<file path="src/rtl/mod12_sequencer.sv">
// Modulo-12 step sequencer: a prescaled position counter (0..11) with run/pause/idle control,
// a synchronous load path and registered step/wrap/err pulses.
module mod12_sequencer #(
   parameter int unsigned DIV = 4
) (
   input  logic       clk,
   input  logic       rst_n,
   input  logic       start,
   input  logic       stop,
   input  logic       dir,
   input  logic       load,
   input  logic [0:3] load_val,
   output logic [0:3] code,
   output logic       step,
   output logic       wrap,
   output logic       err,
   output logic       running
);

   typedef enum logic [1:0] {StIdle, StRun, StPause} state_e;

   localparam logic [7:0] PrescMax = 8'(DIV - 1);

   state_e     state_q, state_d;
   logic [7:0] presc_q, presc_d;
   logic [3:0] code_q, code_d;
   logic       step_q, step_d;
   logic       wrap_q, wrap_d;
   logic       err_q, err_d;
   logic       running_q, running_d;

   logic [3:0] load_v;
   logic       load_ok;
   logic       due;

   // Port vectors are [0:3] with index 0 as MSB, so a plain copy keeps the numeric value.
   assign load_v  = load_val;
   assign load_ok = load && (load_v <= 4'd11);

   always_comb begin
      state_d = state_q;
      presc_d = presc_q;
      code_d  = code_q;
      due     = 1'b0;

      case (state_q)
         StIdle: begin
            if (!stop && start) begin
               state_d = StRun;
               presc_d = '0;
            end
         end
         StRun: begin
            // A stop on a due cycle freezes the prescaler at its terminal value.
            if (stop) begin
               state_d = StPause;
            end else if (presc_q == PrescMax) begin
               presc_d = '0;
               due     = 1'b1;
            end else begin
               presc_d = presc_q + 8'd1;
            end
         end
         StPause: begin
            if (stop) begin
               state_d = StIdle;
               presc_d = '0;
               code_d  = '0;
            end else if (start) begin
               state_d = StRun;
            end
         end
         default: begin
            state_d = StIdle;
            presc_d = '0;
            code_d  = '0;
         end
      endcase

      step_d = due && !load_ok;
      wrap_d = step_d && (dir ? (code_q == 4'd11) : (code_q == 4'd0));
      if (step_d) begin
         if (dir) code_d = (code_q == 4'd11) ? 4'd0 : code_q + 4'd1;
         else     code_d = (code_q == 4'd0) ? 4'd11 : code_q - 4'd1;
      end
      if (load_ok) code_d = load_v;

      err_d     = load && !load_ok;
      running_d = (state_d == StRun);
   end

   always_ff @(posedge clk or negedge rst_n) begin
      if (!rst_n) begin
         state_q   <= StIdle;
         presc_q   <= '0;
         code_q    <= '0;
         step_q    <= 1'b0;
         wrap_q    <= 1'b0;
         err_q     <= 1'b0;
         running_q <= 1'b0;
      end else begin
         state_q   <= state_d;
         presc_q   <= presc_d;
         code_q    <= code_d;
         step_q    <= step_d;
         wrap_q    <= wrap_d;
         err_q     <= err_d;
         running_q <= running_d;
      end
   end

   assign code    = code_q;
   assign step    = step_q;
   assign wrap    = wrap_q;
   assign err     = err_q;
   assign running = running_q;

endmodule
</file>
<file path="config.mk">
export PLATFORM = asap7
export DESIGN_NAME = mod12_sequencer
export DESIGN_NICKNAME = d
export VERILOG_FILES = /design/src/rtl/mod12_sequencer.sv
export SDC_FILE = /design/constraint.sdc
export NUM_CORES = 1
export LEC_CHECK = 0
export BUFFER_PORTS_ARGS = -buffer_cell BUFx2_ASAP7_75t_R
export CELL_PAD_IN_SITES_DETAIL_PLACEMENT = 0
export CELL_PAD_IN_SITES_GLOBAL_PLACEMENT = 1
export CORE_MARGIN = 0.75
export CORE_UTILIZATION = 45
export CORNER = BC
export DETAILED_ROUTE_END_ITERATION = 6
export GPL_TIMING_DRIVEN = 0
export HOLD_SLACK_MARGIN = 3.0
export MAX_ROUTING_LAYER = M5
export PLACE_DENSITY_LB_ADDON = 0.1
export SLEW_MARGIN = 0
export SYNTH_ARGS = -nofsm -noshare
export SYNTH_HDL_FRONTEND = slang
export SYNTH_SLANG_ARGS = --single-unit
</file>
<file path="constraint.sdc">
# times in ps, capacitances in fF
create_clock -name clk -period 261 [get_ports clk]
set_input_delay 26.1 -clock clk [delete_from_list [all_inputs] [get_ports clk]]
set_output_delay 26.1 -clock clk [all_outputs]
set_load 3 [all_outputs]
</file>
==> metrics.yaml <==
clk_latency_ps: 33
cp.required_ps: 282
clock-sinks: 17
fin_tns_setup_ps: 0
cts_root_buffer: "BUFx2"
crit_path_end_kind: "register"
cpPeakStageDelay_ps: 60
fin_cells: 198
ys_ff_latch: 17
layout_common_cells: "BUFx2, DFFASRHQNx1, TIEHIx1"
grt_start_max_net_pins: 18
hold_viol_final: 0
p_sw_share_pct: 37.1
cts_tree: "done"
setup_viol: 0
firstDrtPassIters: 2
placed_cells: 192
port_buffers: 17
place_ws_ps: 64.6
yosys.area.top_type: "DFFASRHQNx1"
netlist-cell-type-count: 31
crit_arrival_ps: 221
internal_power_uw: 163
rsz0062_at_grt: "false"
cap_viol_max_count: 0
layout-drive-gt1-share_pct: 39.7
p_per_area_mw_per_mm2: 13200
mappedNetlistArea_sq_um: 15.9
syn_to_final_growth_pct: 23.7
grt_pass1_vias: 1113
gp_congestion: 0.527
ir_drop_mv: 8.81
crit_buf_inv: 1
p_clk_share_pct: 28.7
first_iter_violations: 20
track_usage_pct: 8.72
yosys-top-cells-area: "DFFASRHQNx1, OA21x2, AO21x1, AND4x1, INVx1"
cts_buffers: 3
die_w_um: 7.44
period_share_pct: 76.6
die_area_sq_um: 55.4
routed_wl_um: 284
status: "finished clean"
final_common_cell: "BUFx2"
worstPathCellList: "AND4x1, AND4x1, AND3x1, BUFx6f, OA21x2, AO221x2"
dieHeight_um: 7.44
p_switching_uw: 96.0
start_util_pct: 47.6
io_pins: 18
avgRoutedWirePerCell_um: 1.43
synth_top_cell_area_share_pct: 40.6
worstSetupPathType: "reg -> reg"
path_max_fanout: 6
vias: 1168
p_leak_uw: 0.00952
antenna_left: 0
cts_resized: 0
synth-seq-area-share_pct: 40.6
fin_hold_ws_ps: 3.98
crit_path_start_kind: "register"
via_per_inst: 5.90
cp_common_cell: "AND4x1"
ctsHoldBuffers: 2
n_antenna_cell: 0
fin_nets: 167
slowest_stage: "DFFASRHQNx1"
min-delay-path-class: "in -> reg"
synthCells: 117
gr-total-overflow: 0
p_comb_share_pct: 35.5
coreArea_sq_um: 33.4
ctsLongestPathBuffers: 2
ys_warn_count: 1
placementRows: 21
cts_setup_buffers: 0
max_slew_margin_pct: 82.9
grt_pass1_wl_um: 486
p_seq_share_pct: 35.8
tightest_slew_ps: 54.7
cp_top_family: "simple AND/OR/NAND/NOR gates"
synth_area_per_cell_sq_um: 0.136
clk_pin_slew_worst_paths_ps: 23
dpl.hpwl_um: 220
fin_total_pwr_uw: 259
drc: 0
max_freq_mhz: 5000
fillers: 197
worst_slack_ps: 61.1
cts_max_level: 1
maxSlewViolCount: 0
worst_clock_skew_ps: 2.51
layout_min_cycle_time_ps: 200
## worst register-to-register path: cells and delay by family (launching register included)
| kind | cells | stage delay (ps) |
|---|---|---|
| DFF | 1 | 60 |
| buffers and inverters | 1 | 15 |
| AOI/OAI and AO/OA | 2 | 31 |
| and+or+nand+nor | 3 | 83 |
## power groups by stage
stage	clock network, uW	registers, uW	logic, uW
finish	74.2	92.8	92.0
global route	77.1	93.9	97.5
CTS	75.3	92.9	92.3
detailed placement	0	95.1	91.5
global placement	0	94.9	90.3
floorplan	0	93.2	74.2
## sequential cells by signal, summed over array words and instances, names as in the netlist
name,count
state_q,2
wrap,1
code,4
step,1
presc_q,8
err,1
## metal layers
layer | GRT usage [%] | wire, um | up-vias
M4 | 1.62 | 19 | 13
M3 | 12.8 | 140 | 52
M6 | - | 0 | 0
M5 | 2.16 | 8 | 0
M2 | 16.2 | 115 | 628
M7 | - | 0 | -
M1 | - | - | 475
## worst paths after layout
path / startpoint / endpoint / slack [ps] / depth (start not counted)
setup / recovery: presc_q[3] / code[1] / 61 / 6
hold / removal: load_val[1] / err / 4 / 2
setup reg to reg: presc_q[3] / code[1] / 61 / 6
hold reg to reg: presc_q[0] / presc_q[0] / 52 / 1
max in group asynchronous: rst_n / code[0] / 241 / 2
min in group asynchronous: rst_n / presc_q[6] / 7 / 2
## stage by stage
stage | instance area, sq um | utilization (%)
after detailed placement | 19.0 | 57.1
final | 19.6 | 58.8
after CTS | 19.6 | 58.8
after global routing | 19.6 | 58.8
after global placement | 19.0 | 57.1
after floorplan | 16.6 | -
## synthesized netlist by cell type, drive strengths merged
cell type,instances
OA211,2
AND5,1
INV,17
DFFASRHQN,17
NAND2,4
AND2,6
AO22,2
OR5,1
TIEHI,1
AOI21,3
BUF,4
AO32,2
XOR2,1
OR4,2
AND4,6
AND3,4
AOI22,1
NOR2,5
OR3,4
OR2,3
OAI21,4
AO31,2
AO221,2
AO21,11
OA21,12
## cells by family (layout without fill, tap and decap cells)
| group | Yosys count | after routing | synth area share (%) |
|---|---|---|---|
| other cells | 1 | 17 | 0.275 |
| simple gates | 36 | 36 | 21.3 |
| compound gates | 41 | 41 | 29.6 |
| buf+inv | 21 | 44 | 7.25 |
| flops | 17 | 17 | 40.6 |
| xor+xnor | 1 | 1 | 1.01 |
## layout make-up
type                       count  area (sq um)  share of cell area [%]
buffer                         4         0.365                    1.86
tie                           17         0.744                    3.79
clock buffer                   4         0.452                    2.30
multi-input combinational     78          8.24                    41.9
sequential                    17          6.44                    32.8
inverter                      17         0.787                    4.01
tap                           42          1.22                    6.24
timing repair buffer          19          1.39                    7.05
Note: power is estimated with default switching activity, not from simulation.
